==> src/rtl/mem_stream_loader.sv <==
// Serial-to-memory loader: assembles received bytes MSB-first into 32-bit words,
// writes each nonzero word to consecutive addresses, and echoes every byte.
// A zero word (or reaching MAX_WORDS) ends the load with a terminator word.
module mem_stream_loader #(
  parameter logic [31:0] BASE_ADDR  = 32'h0000_0000,
  parameter logic [31:0] TERMINATOR = 32'hE3A0_F000,
  parameter int unsigned MAX_WORDS  = 256
) (
  input  logic        clk,
  input  logic        reset_n,
  input  logic        start,
  input  logic        rx_valid,
  input  logic [7:0]  rx_data,
  output logic        rx_ready,
  output logic        tx_valid,
  output logic [7:0]  tx_data,
  input  logic        tx_ready,
  output logic [31:0] mem_address,
  output logic        mem_write_en,
  output logic [31:0] mem_write_data,
  output logic        busy,
  output logic        done,
  output logic        overflow,
  output logic [15:0] word_count,
  output logic [31:0] end_addr
);

  typedef enum logic [2:0] {
    StIdle,
    StCollect,
    StWrite,
    StTerm,
    StDone
  } state_e;

  localparam logic [15:0] MaxCount = 16'(MAX_WORDS);

  state_e      state_q, state_d;

  logic [31:0] word_q, word_d;
  logic [31:0] addr_q, addr_d;
  logic [1:0]  byte_cnt_q, byte_cnt_d;
  logic        tx_valid_q, tx_valid_d;
  logic [7:0]  tx_data_q, tx_data_d;
  logic [31:0] mem_address_q, mem_address_d;
  logic [31:0] mem_write_data_q, mem_write_data_d;
  logic        busy_q, busy_d;
  logic        done_q, done_d;
  logic        overflow_q, overflow_d;
  logic [15:0] word_count_q, word_count_d;
  logic [31:0] end_addr_q, end_addr_d;

  logic        accept;
  logic        last_byte;
  logic [31:0] word_next;
  logic        at_max;

  assign accept    = rx_valid && rx_ready;
  assign last_byte = accept && (byte_cnt_q == 2'd3);
  assign word_next = {word_q[23:0], rx_data};
  // Count after the current WRITE state retires its word.
  assign at_max    = (word_count_q + 16'd1) == MaxCount;

  // State register.
  always_ff @(posedge clk or negedge reset_n) begin
    if (!reset_n) begin
      state_q <= StIdle;
    end else begin
      state_q <= state_d;
    end
  end

  // Next-state logic.
  always_comb begin
    state_d = state_q;
    case (state_q)
      StIdle, StDone: begin
        if (start) begin
          state_d = StCollect;
        end
      end
      StCollect: begin
        if (last_byte) begin
          state_d = (word_next == 32'd0) ? StTerm : StWrite;
        end
      end
      StWrite: begin
        state_d = at_max ? StTerm : StCollect;
      end
      StTerm: begin
        state_d = StDone;
      end
      default: begin
        state_d = StIdle;
      end
    endcase
  end

  // Outputs decoded from state; rx_ready also looks at echo-sink readiness so the
  // echo register is always free when a byte is accepted.
  always_comb begin
    rx_ready     = (state_q == StCollect) && (!tx_valid_q || tx_ready);
    mem_write_en = (state_q == StWrite) || (state_q == StTerm);
  end

  // Datapath next-state: word assembly, addressing, echo and status.
  always_comb begin
    word_d           = word_q;
    addr_d           = addr_q;
    byte_cnt_d       = byte_cnt_q;
    tx_valid_d       = tx_valid_q;
    tx_data_d        = tx_data_q;
    mem_address_d    = mem_address_q;
    mem_write_data_d = mem_write_data_q;
    busy_d           = busy_q;
    done_d           = done_q;
    overflow_d       = overflow_q;
    word_count_d     = word_count_q;
    end_addr_d       = end_addr_q;

    // Echo drains in every state.
    if (accept) begin
      tx_valid_d = 1'b1;
      tx_data_d  = rx_data;
    end else if (tx_ready) begin
      tx_valid_d = 1'b0;
    end

    case (state_q)
      StIdle, StDone: begin
        if (start) begin
          addr_d       = BASE_ADDR;
          byte_cnt_d   = 2'd0;
          word_d       = 32'd0;
          word_count_d = 16'd0;
          done_d       = 1'b0;
          overflow_d   = 1'b0;
          busy_d       = 1'b1;
        end
      end
      StCollect: begin
        if (accept) begin
          word_d     = word_next;
          byte_cnt_d = byte_cnt_q + 2'd1;
        end
        // Preload the write bus so it is stable for the whole write cycle.
        if (last_byte) begin
          mem_address_d    = addr_q;
          mem_write_data_d = (word_next == 32'd0) ? TERMINATOR : word_next;
        end
      end
      StWrite: begin
        addr_d       = addr_q + 32'd4;
        word_count_d = word_count_q + 16'd1;
        if (at_max) begin
          overflow_d       = 1'b1;
          mem_address_d    = addr_q + 32'd4;
          mem_write_data_d = TERMINATOR;
        end
      end
      StTerm: begin
        end_addr_d = addr_q + 32'd4;
        busy_d     = 1'b0;
        done_d     = 1'b1;
      end
      default: ;
    endcase
  end

  // Datapath registers.
  always_ff @(posedge clk or negedge reset_n) begin
    if (!reset_n) begin
      word_q           <= 32'd0;
      addr_q           <= 32'd0;
      byte_cnt_q       <= 2'd0;
      tx_valid_q       <= 1'b0;
      tx_data_q        <= 8'd0;
      mem_address_q    <= 32'd0;
      mem_write_data_q <= 32'd0;
      busy_q           <= 1'b0;
      done_q           <= 1'b0;
      overflow_q       <= 1'b0;
      word_count_q     <= 16'd0;
      end_addr_q       <= 32'd0;
    end else begin
      word_q           <= word_d;
      addr_q           <= addr_d;
      byte_cnt_q       <= byte_cnt_d;
      tx_valid_q       <= tx_valid_d;
      tx_data_q        <= tx_data_d;
      mem_address_q    <= mem_address_d;
      mem_write_data_q <= mem_write_data_d;
      busy_q           <= busy_d;
      done_q           <= done_d;
      overflow_q       <= overflow_d;
      word_count_q     <= word_count_d;
      end_addr_q       <= end_addr_d;
    end
  end

  assign tx_valid       = tx_valid_q;
  assign tx_data        = tx_data_q;
  assign mem_address    = mem_address_q;
  assign mem_write_data = mem_write_data_q;
  assign busy           = busy_q;
  assign done           = done_q;
  assign overflow       = overflow_q;
  assign word_count     = word_count_q;
  assign end_addr       = end_addr_q;

endmodule
==> config.mk <==
export PLATFORM = ihp-sg13g2
export DESIGN_NAME = mem_stream_loader
export DESIGN_NICKNAME = d
export VERILOG_FILES = /design/src/rtl/mem_stream_loader.sv
export SDC_FILE = /design/constraint.sdc
export NUM_CORES = 1
export LEC_CHECK = 0
export BUFFER_PORTS_ARGS = -buffer_cell sg13g2_buf_2
export CORE_MARGIN = 20
export CORE_UTILIZATION = 49
export DETAILED_ROUTE_END_ITERATION = 7
export PLACE_DENSITY = 0.72
export SYNTH_ARGS = -nofsm -noshare
export SYNTH_HDL_FRONTEND = slang
export SYNTH_SLANG_ARGS = --single-unit
==> constraint.sdc <==
create_clock -name clk -period 2.5 [get_ports clk]
set_input_delay 0 -clock clk [delete_from_list [all_inputs] [get_ports clk]]
set_output_delay 0 -clock clk [all_outputs]
set_load 0.03 [all_outputs]
**After elaboration in Yosys (flattened, before gate mapping)**

Cells that the tools add are included.

- Reduce and logical (&&, ||, !) cells: 20
- Add/sub/neg operators: 3
- Mux-type cells: 29
- Equality and inequality tests: 10

Operator list:

| operator | number |
|---|---|
| $mux 32 | 6 |
| $pmux 32 s2 | 3 |
| $pmux 24 s2 | 1 |
| $add 32x3->32 const B | 1 |
| $logic_not 32->1 | 1 |
| $pmux 16 s2 | 1 |
| $mux 24 | 1 |
| $add 16x1->16 const B | 1 |
| $eq 16x9->1 const B | 1 |
| $mux 16 | 1 |
| $pmux 3 s4 | 1 |
| $reduce_bool 2->1 | 5 |
| $reduce_and 3->1 | 3 |
| $ne 2x2->1 const B | 4 |
| $eq 3x2->1 const B | 2 |
| $mux 1 | 6 |
| $mux 2 | 3 |
| $mux 3 | 2 |
| $pmux 1 s2 | 3 |
| $reduce_and 2->1 | 3 |
| $pmux 2 s2 | 1 |
| $eq 3x1->1 const B | 1 |
| $eq 3x3->1 const B | 1 |
| $logic_and 1x1->1 | 3 |
| 6 further kinds | 7 |

- Output and inout port bits: 126
- Register bits after elaboration: 185
- Input bits: 13
- Word-level logic and storage cells: 75

**Longest topological paths before layout**

Gate-level depths: netlist of run 1.

- Word-level depth: 7
- Depth in mapped cells: 11
- Depth with buffers taken out: 6

**Worst setup path before layout of run 1**

No wires, ideal clock.

- Kind: register to register
- Start point: register tx_valid_q (netlist: tx_valid)
- End point: register mem_address_q[18] (netlist: mem_address[18])
- Path buffers: 4
- Required time: 2.372 ns
- Setup time: 0.128 ns
- Path slack: 1.014 ns
- Arrival: 1.358 ns
- Cell stages (with the launch flop): 10
- Path through: dfrbpq_1 -> nor2b_1 -> nor3_1 -> and2_1 -> buf_2 -> a22oi_1 -> buf_2 -> buf_4 -> buf_4 -> o21ai_1

- Word-level cells in the longest chain between the ends: 7

Ends and longest elaborated chain:

| item | line | RTL |
|---|---|---|
| from (decl) | 43 | `logic tx_valid_q, tx_valid_d;` |
| from (signal assigned) | 189 | `tx_valid_q <= tx_valid_d;` |
| $logic_not 1->1 | 102 | `rx_ready = (state_q == StCollect) && (!tx_valid_q \|\| tx_ready);` |
| $logic_or 1x1->1 | 102 |  |
| $logic_and 1x1->1 | 102 |  |
| via rx_ready | 14 | `output logic rx_ready,` |
| $logic_and 1x1->1 | 58 | `assign accept = rx_valid && rx_ready;` |
| $logic_and 1x1->1 | 59 | `assign last_byte = accept && (byte_cnt_q == 2'd3);` |
| $ne 2x2->1 (no line) | -- |  |
| $reduce_and 3->1 (no line) | -- |  |
| to (signal assigned) | 191 | `mem_address_q <= mem_address_d;` |
| to (decl) | 45 | `logic [31:0] mem_address_q, mem_address_d;` |

The timed path passes the listed nets, and every way through them passes these cells.
A chain may end at the register's enable or synchronous reset.

**Worst setup path after layout of run 1**

- Start point: register addr_q[11]
- End point: register mem_address_q[30] (netlist: mem_address[30])

- Word-level cells in the longest chain between the ends: 3

Ends and longest elaborated chain:

| item | line | RTL |
|---|---|---|
| from (decl) | 41 | `logic [31:0] addr_q, addr_d;` |
| from (signal assigned) | 187 | `addr_q <= addr_d;` |
| $add 32x3->32 | 157 | `mem_address_d = addr_q + 32'd4;` |
| $mux 32 | 155 | `if (at_max) begin` |
| $pmux 32 s2 | 129 | `case (state_q)` |

No other way between the ends. The select of a mux whose other input is x is not followed.

==> run metrics, run 1 <==
area share of xor/xnor cells in the synthesized design 5.12%; final total power 9780 uW; maximum number of pins on one net before global-route repair 17; TritonCTS clock tree done; most common cell after layout, fill and taps aside dfrbpq_1; DRC marker count from the first detailed-route iteration 393; violations in the final reports fanout limit; number of design rule violations left after detail routing 0; upper clock frequency limit 572 MHz; count of unique library cells instantiated by Yosys 34; Final Hold Vio Count 0; remaining antenna violation count 0; accumulated negative setup slack 0 ns; Worst setup SP type flop; total of buffers placed on input and output ports 134; max-slew violation total from the final report 0; fraction of the cycle the final worst path needs 69.9%; worst max-slew margin expressed relative to the limit 82.7%; reg2reg path depth 7; number of global-route vias before repair 7186; number of rows created at floorplan 46; clock latency at the later pin of the worst-skew pair 0.37 ns; final global-route overflow total 0; routability congestion estimate 0.523; critical path data arrival time 2.00 ns; synth warn 1; H-tree depth reported by CTS 5; final wirelength 31.4 mm; cell leakage power 0.910 uW; RR Startpoint addr_q[11]$_DFFE_PN0P_; number of buffers and inverters on the critical path 1; number of tap cells inserted 0; standard cell core area 0.0312 mm^2; number of gates on the worst path with buffers counted 7; register area share after synthesis 55.3%; Die X-Extent 220 um; Via density 6.11; Hold/Removal Path Class primary input to flop; Starting Density 50.8%; Avg Cell Area, Syn 17.7 um^2; endpoint of the most critical setup path mem_address[30]$_DFFE_PN0P_; compound-cell area share of the yosys netlist 12.8%; WL per Instance 28.0 um; fraction of layout instances using a drive strength above 1 18.0%; category of the most critical setup path flop to flop; required time worst endpoint 2.75 ns; commonest non-fill, non-tap cells in the layout dfrbpq_1 (179), nand2_1 (177), o21ai_1 (154); Pre-Repair DR Iteration Count 5; slack of the worst reg-to-reg path 0.75 ns; buffers inserted during post-CTS setup optimization 0; Metal4 routed WL 893 um; Die Y-Extent 220 um; ports placed on the boundary 139; largest family of logic cells by synthesized area simple AND/OR/NAND/NOR gates; Hold-fix buffers, CTS 11; Most common cell on crit path and4_2; Power per Cell Area 529 mW/mm^2; number of diodes added for antenna fixing 0; origin of the worst min-delay path rx_valid; VDD IR max 6.07 mV; number of failing setup endpoints in the final timing report 0; Critical Path, Cell by Cell and4_2 -> and4_2 -> buf_1 -> and4_1 -> nand4_1 -> xnor2_1 -> mux2_1; Max Buffers Root-to-Sink 3; post-CTS clock slew at the launch and capture registers of the worst setup and hold paths 0.03 ns; crit path setup slack, layout 0.752 ns; top cell family by delay on the critical path simple AND/OR/NAND/NOR gates; synthesized area 0.0159 mm^2; clock sinks 179; biggest fanout along the worst timing path 7; result of the run complete, but fails checks; slowest cell delay on critical path 0.27 ns; Post-Place Setup Slack 0.753 ns; post-synthesis register bit count 179; number of maximum-capacitance constraint violations 0; antenna violations before repair 0; worst r2r dst mem_address[30]$_DFFE_PN0P_; final setup skew 0.0100 ns; shortest clock period the worst path allows after layout 1.75 ns; vias 6861; half-perimeter wire length after placement 23.8 mm; RSZ-0062 raised after global routing no; fin nets 1124; die area 0.0484 mm^2; fin util 59.2%; Area Overhead vs Synth 16.5%; dominant synthesized flop cell dfrbpq_1; gr usage total 8.65%; CTS resizes 0; Syn Inst Count 899; actual transition at the worst max-transition pin 0.433 ns; post-synthesis mux area share 2.06%; clock root cell buf_8; pins over their fanout limit 1; routed wl Metal3 14.2 mm; start point of the critical path addr_q[11]$_DFFE_PN0P_; worst-path cell with the longest stage delay dfrbpq_1; post-synthesis simple-gate area fraction 16.8%; length of routed wiring on Metal2 16.3 mm; layout filler cell count 1650; endpoint kind of the worst setup timing path flop; first-pass GRT wire length 48.8 mm; Num CTS Buffers 49
-- synth_stat cells, types with 17 or more instances --
| library cell | number | area share [%] |
|---|---|---|
| a21o_1 | 20 | 1.6 |
| a21oi_1 | 25 | 1.4 |
| buf_1 | 33 | 1.5 |
| buf_2 | 17 | 0.97 |
| buf_8 | 18 | 2.7 |
| dfrbpq_1 | 179 | 55 |
| inv_1 | 31 | 1.1 |
| mux2_1 | 18 | 2.1 |
| nand2_1 | 177 | 8.1 |
| nor2_1 | 25 | 1.1 |
| nor3_1 | 23 | 1.3 |
| o21ai_1 | 154 | 8.8 |
| xnor2_1 | 32 | 2.9 |
| xor2_1 | 24 | 2.2 |
-- final cells by class --
cell class / instances / area, um^2 / area share, %
Inverter: 31 / 169 / 0.912
Sequential cell: 179 / 8770 / 47.4
Clock buffer: 49 / 1500 / 8.13
Tie cell: 4 / 29.0 / 0.157
Multi-Input combinational cell: 604 / 5840 / 31.6
Clock inverter: 13 / 70.8 / 0.383
Timing Repair Buffer: 242 / 2110 / 11.4
-- worst min path at each step --
stage                                endpoint  slack [ns]  cells after the start
floorplan              addr_q[10]$_DFFE_PN0P_         0.1                      0
global placement       tx_data[1]$_DFFE_PN0P_        0.20                      1
detailed placement     tx_data[1]$_DFFE_PN0P_        0.21                      1
CTS                 byte_cnt_q[0]$_DFFE_PN0P_        0.02                      4
global route        byte_cnt_q[0]$_DFFE_PN0P_        0.02                      4
finish              byte_cnt_q[0]$_DFFE_PN0P_        0.03                      4
-- tightest hold or removal path: cells and delay by family --
| family | cells | cell delay, ns |
|---|---|---|
| buffers and inverters | 1 | 0.06 |
| and+or+nand+nor | 2 | 0.18 |
| muxes | 1 | 0.13 |
-- flip-flops by register name (all words and copies together) (netlist names) --
name and count:
mem_write_data 32, addr_q 30, end_addr 30, mem_address 30, word_q 24, word_count 16, tx_data 8, state_q 3
byte_cnt_q 2, busy 1, done 1, overflow 1, tx_valid 1
-- layer usage --
layer   part of all wire [%]  GRT usage [%]  vias to the layer above
Metal3                    45           14.0                      134
Metal4                   2.8          0.311                        0
Metal2                    52           21.1                     3139
Metal1                     -              -                     3588
Metal5                     0              0                        -
-- metrics by stage --
step | area, um^2 | std cells | hold WS (ns)
finish | 18500 | 1122 | 0.0321
CTS | 18500 | 1122 | 0.0190
floorplan | 15900 | 902 | 0.0970
global placement | 16700 | 1049 | 0.202
global route | 18500 | 1122 | 0.0249
detailed placement | 16700 | 1049 | 0.208
-- power breakdown --
part,switching (uW),internal [uW]
clock,918,1910
sequential,343,4850
combinational,1150,609
-- kinds of logic (layout without fill, tap and decap cells) --
family | Yosys count | in the layout
other cells | 1 | 4
xor+xnor | 56 | 56
flops | 179 | 179
mux | 18 | 18
simple gates | 317 | 317
buf+inv | 115 | 335
compound gates | 213 | 213
No activity file was read; power rests on OpenSTA's default activity.
==> run 2, diff against run 1 <==
PLACE_DENSITY = 0.75   (was 0.72)
clock period = 1.5 ns   (was 2.5 ns; I/O delays follow)
==> run 2 against run 1 <==
  * The run still ends with fanout limit unresolved
  * Non-clock buffer count up 56
  * Combinational power up 73%
  * Global-route usage down 0.21 points
  * Sequential power up 66%
  * Cell count up 5.0%
  * Flip-flop and latch count unchanged
  * Hold slack better by 0.18 ns
  * Register-to-register slack worse by 0.68 ns
  * Via count up 2.1%
==> run metrics, run 2 (synthesized netlist as in run 1, its figures left out) <==
TritonCTS clock tree done; Starting Density 50.8%; half-perimeter wire length after placement 23.8 mm; Endpoint, Worst Hold mem_write_data[1]$_DFFE_PN0P_; commonest non-fill, non-tap cells in the layout dfrbpq_1 (178), nand2_1 (177), o21ai_1 (154); Post-Place Setup Slack -0.243 ns; worst r2r dst mem_address[30]$_DFFE_PN0P_; number of flip-flops under the largest register name 32; category of the most critical setup path flop to flop; cell leakage power 0.890 uW; gr usage total 8.44%; number of diodes added for antenna fixing 0; fraction of the cycle the final worst path needs 95.0%; Hold/Removal Path Class primary input to flop; most common cell after layout, fill and taps aside dfrbpq_1; Worst Hold Depth 4; remaining antenna violation count 0; routability congestion estimate 0.532; total of buffers placed on input and output ports 134; die area 0.0484 mm^2; origin of the worst min-delay path rx_data[1]; Power per Cell Area 858 mW/mm^2; length of routed wiring on Metal2 16.4 mm; Final Instance Area 0.0191 mm^2; Pre-Repair DR Iteration Count 4; result of the run complete, but fails checks; vias 7002; fin nets 1180; VDD IR max 9.26 mV; clock latency at the later pin of the worst-skew pair 0.38 ns; antenna violations before repair 0; number of maximum-capacitance constraint violations 0; total placed cells including tap cells 1100; actual transition at the worst max-transition pin 0.329 ns; RSZ-0062 raised after global routing no; critical path data arrival time 1.69 ns; maximum number of pins on one net before global-route repair 17; standard cell core area 0.0312 mm^2; WL per Instance 26.3 um; sequential cell area 0.00877 mm^2; final total power 16400 uW; number of failing setup endpoints in the final timing report 0; number of global-route vias before repair 7117; slack of the worst reg-to-reg path 0.08 ns; DRC marker count from the first detailed-route iteration 305; Metal4 routed WL 857 um; reg2reg path depth 6; worst max-slew margin expressed relative to the limit 86.9%; H-tree depth reported by CTS 5; Worst setup SP type flop; number of design rule violations left after detail routing 0; final wirelength 31.0 mm; routed wl Metal3 13.7 mm; layout filler cell count 1578; final global-route overflow total 0; max-slew violation total from the final report 0; clock sinks 179; Num CTS Buffers 49; Max Buffers Root-to-Sink 3; required time worst endpoint 1.76 ns; post-CTS clock slew at the launch and capture registers of the worst setup and hold paths 0.03 ns; fraction of layout instances using a drive strength above 1 19.4%; upper clock frequency limit 702 MHz; endpoint kind of the worst setup timing path flop; Via density 5.94; RR Startpoint addr_q[10]$_DFFE_PN0P_; Final Hold Vio Count 0; ports placed on the boundary 139; Die X-Extent 220 um; Die Y-Extent 220 um; Area Overhead vs Synth 20.3%; shortest clock period the worst path allows after layout 1.42 ns; post-layout instance count excluding filler cells 1178; pins over their fanout limit 1; clock root cell buf_8; first-pass GRT wire length 47.8 mm; number of tap cells inserted 0; crit path setup slack, layout 0.0751 ns; number of rows created at floorplan 46; start point of the critical path addr_q[10]$_DFFE_PN0P_; final setup skew 0.0113 ns; footprint of the multi-input gates 0.00586 mm^2; biggest fanout along the worst timing path 5; violations in the final reports fanout limit; placement-stage cell area 0.0173 mm^2
==> run 2: final cells by class <==
class                   count  share of cell area [%]
clock buffers              49                    7.88
multi-input cells         604                    30.7
repair buffers            298                    14.1
inverters                  31                   0.884
flip-flops and latches    179                    45.9
tie cells                   4                   0.152
clock inverters            13                   0.371
==> run 2: through the flow <==
stage / hold slack, ns / TNS (ns) / utilization [%]
finish: 0.207 / 0 / 61.2
global route: 0.198 / 0 / 61.2
CTS: 0.184 / 0 / 61.1
detailed placement: 0.204 / -1.38 / 55.3
global placement: 0.202 / 0 / 55.3
floorplan: 0.0970 / 0 / -
==> run 2: repair_timing <==
item	4_1_cts	5_1_grt
hold buffers	12	0
endpoints found under the hold margin	32	0
gates resized for setup	5	5
endpoints found under the setup margin	11	33
setup buffers	3	2
pin swaps	3	0
==> run 2: power breakdown <==
part	switching [uW]	internal [uW]
Sequential	533	8080
Clock	1540	3190
Combinational	1940	1110
==> run 2: worst max-delay path: stages, from the launching register on <==
cell	delay, ns
dfrbpq_1	0.21
and4_2	0.20
and4_2	0.23
and4_1	0.23
nand4_1	0.20
xnor2_1	0.14
mux2_1	0.11
==> run 2: how the worst max path moves through the flow <==
stage	slack, ns	depth (start not counted)	to
6_report	0.08	6	mem_address[30]$_DFFE_PN0P_
5_1_grt	0.003	8	word_count[8]$_DFFE_PN0P_
4_1_cts	0.004	8	word_count[8]$_DFFE_PN0P_
3_5_place_dp	-0.24	10	mem_address[25]$_DFFE_PN0P_
3_3_place_gp	0.02	8	word_q[1]$_DFFE_PN0P_
2_1_floorplan	0.01	9	mem_address[18]$_DFFE_PN0P_
==> run 2: routing by layer <==
| metal | track usage, % | vias up | part of all wire [%] |
|---|---|---|---|
| Metal5 | 0 | - | 0 |
| Metal4 | 0.110 | 0 | 2.8 |
| Metal2 | 21.3 | 3147 | 53 |
| Metal1 | - | 3696 | - |
| Metal3 | 13.2 | 159 | 44 |
==> run 3, diff against run 2 <==
PLACE_DENSITY = 0.72   (was 0.75)
clock period = 1.45 ns   (was 1.5 ns; I/O delays follow)
==> run 3 against run 2 <==
  * Sequential share of layout area fell by 0.13 points
  * Non-clock buffer count rose by 8
  * Critical path depth did not move
  * Cell area rose by 0.29%
  * Power rose by 3.5%
  * Die area did not move
  * Maximum frequency barely moved
  * Global-route usage rose by 0.33 points
  * Cell count rose by 0.68%
  * Largest cell class unchanged
  * Highest routed layer unchanged
  * Critical path type unchanged
  * Critical endpoint unchanged
  * The run still ends with fanout limit unresolved
  * Flip-flop and latch count did not move
  * Clock power rose by 3%
==> run metrics, run 3 (synthesized netlist as in run 1, its figures left out) <==
Worst setup SP type flop; clock root cell buf_8; Post-Place Setup Slack 0.0235 ns; Num CTS Buffers 49; fin nets 1188; proportion of power drawn by flip-flops and latches 52.6%; Hold/Removal Path Class primary input to asynchronous set/reset pin; category of the most critical setup path flop to flop; endpoint kind of the worst setup timing path flop; number of tap cells inserted 0; shortest clock period the worst path allows after layout 1.43 ns; first-pass GRT wire length 49.5 mm; total of buffers placed on input and output ports 134; reg2reg path depth 6; ports placed on the boundary 139; WL per Instance 26.8 um; Internal 12800 uW; number of design rule violations left after detail routing 0; DRC marker count from the first detailed-route iteration 399; H-tree depth reported by CTS 5; upper clock frequency limit 701 MHz; violations in the final reports fanout limit; clock sinks 179; die area 0.0484 mm^2; Power per Cell Area 886 mW/mm^2; max-slew violation total from the final report 0; part of the power in combinational logic 18.7%; vias 7097; commonest non-fill, non-tap cells in the layout nand2_1 (177), dfrbpq_1 (177), buf_2 (158); Die Y-Extent 220 um; slack of the worst reg-to-reg path 0.02 ns; Psw 4150 uW; cell leakage power 0.886 uW; crit path setup slack, layout 0.0244 ns; Final Hold Vio Count 0; Metal4 routed WL 873 um; Via density 5.98; Area Overhead vs Synth 20.7%; gr usage total 8.77%; clock network fraction of design power 28.7%; number of failing setup endpoints in the final timing report 0; endpoint of the most critical setup path mem_address[30]$_DFFE_PN0P_; routability congestion estimate 0.525; Switching Fraction 24.5%; clock latency at the later pin of the worst-skew pair 0.37 ns; VDD IR max 25.2 mV; actual transition at the worst max-transition pin 0.283 ns; Starting Density 50.8%; routed wl Metal3 14.3 mm; standard cell core area 0.0312 mm^2; length of routed wiring on Metal2 16.6 mm; number of maximum-capacitance constraint violations 0; required time worst endpoint 1.70 ns; critical path data arrival time 1.67 ns; RR Startpoint addr_q[5]$_DFFE_PN0P_; TritonCTS clock tree done; antenna violations before repair 0; half-perimeter wire length after placement 24.2 mm; fin util 61.4%; post-CTS clock slew at the launch and capture registers of the worst setup and hold paths 0.03 ns; pins over their fanout limit 1; start point of the critical path addr_q[5]$_DFFE_PN0P_; final wirelength 31.8 mm; final global-route overflow total 0; number of diodes added for antenna fixing 0; fraction of the cycle the final worst path needs 98.3%; Pre-Repair DR Iteration Count 4; RSZ-0062 raised after global routing yes; Die X-Extent 220 um; number of global-route vias before repair 7377; fraction of layout instances using a drive strength above 1 20.5%; number of rows created at floorplan 46; Max Buffers Root-to-Sink 3; biggest fanout along the worst timing path 7; remaining antenna violation count 0; worst max-slew margin expressed relative to the limit 88.7%; final setup skew 0.0113 ns; maximum number of pins on one net before global-route repair 17; result of the run complete, but fails checks; number of flip-flops under the largest register name 32; worst r2r dst mem_address[30]$_DFFE_PN0P_
run 3: changes by cell type in the layout (fill, tap and decap cells not counted), sizes merged:
| cell | previous run | this run |
|---|---|---|
| buf | 335 | 344 |
| dlygate4sd3 | 12 | 11 |
run 3: how the worst min path moves through the flow:
stage                     slack [ns]  cells after the start                              to
after detailed placement        0.22                      3          state_q[2]$_DFFE_PN0P_
after floorplan                  0.1                      0          addr_q[10]$_DFFE_PN0P_
after global routing            0.04                      2          tx_data[1]$_DFFE_PN0P_
final                           0.06                      2  mem_write_data[13]$_DFFE_PN0P_
after CTS                       0.04                      2          tx_data[1]$_DFFE_PN0P_
after global placement          0.21                      3          state_q[2]$_DFFE_PN0P_
run 3: cell type report:
type                            instances  area, um^2
Clock inverter                         13        70.8
Fill cell                            1593       12100
Sequential cell                       179        8770
Inverter                               31         169
Clock buffer                           49        1500
Tie cell                                4        29.0
Timing Repair Buffer                  306        2730
Multi-Input combinational cell        604        5870
run 3: critical path: stages, from the launching register on:
cell and delay, ns:
dfrbpq_1 0.18, and4_2 0.21, and4_2 0.25, and4_2 0.22
nand4_1 0.18, xnor2_1 0.15, mux2_1 0.12
run 3: power by group through the flow:
stage                     registers (uW)  clock network, uW  logic [uW]
after global routing                9030               5150        3480
after detailed placement            8970                  0        3150
after floorplan                     9560                  0        1220
after CTS                           8930               4920        3190
final                               8920               4870        3170
after global placement              8970                  0        3090
run 3: through the flow:
step	cells	setup TNS, ns	hold slack (ns)	total power (uW)	cell area, um^2
5_1_grt	1186	-0.212	0.0421	17700	19200
6_report	1186	0	0.0590	17000	19200
3_5_place_dp	1098	0	0.222	12100	17200
3_3_place_gp	1098	0	0.214	12100	17200
2_1_floorplan	902	0	0.0970	10800	15900
4_1_cts	1172	0	0.0379	17000	19000
run 3: routing by layer:
| metal | share of wire [%] | up-vias | track usage [%] |
|---|---|---|---|
| Metal1 | - | 3733 | - |
| Metal2 | 52 | 3249 | 21.4 |
| Metal3 | 45 | 115 | 14.3 |
| Metal4 | 2.7 | 0 | 0.174 |
| Metal5 | 0 | - | 0 |
run 3: what timing repair did:
action                     in CTS  in global routing
resized for setup               1                 20
pin swaps                       1                  7
hold endpoints to repair       27                  0
setup buffers                   1                 14
gates cloned                    0                  0
hold buffers                   11                  0
setup endpoints to repair       1                 76
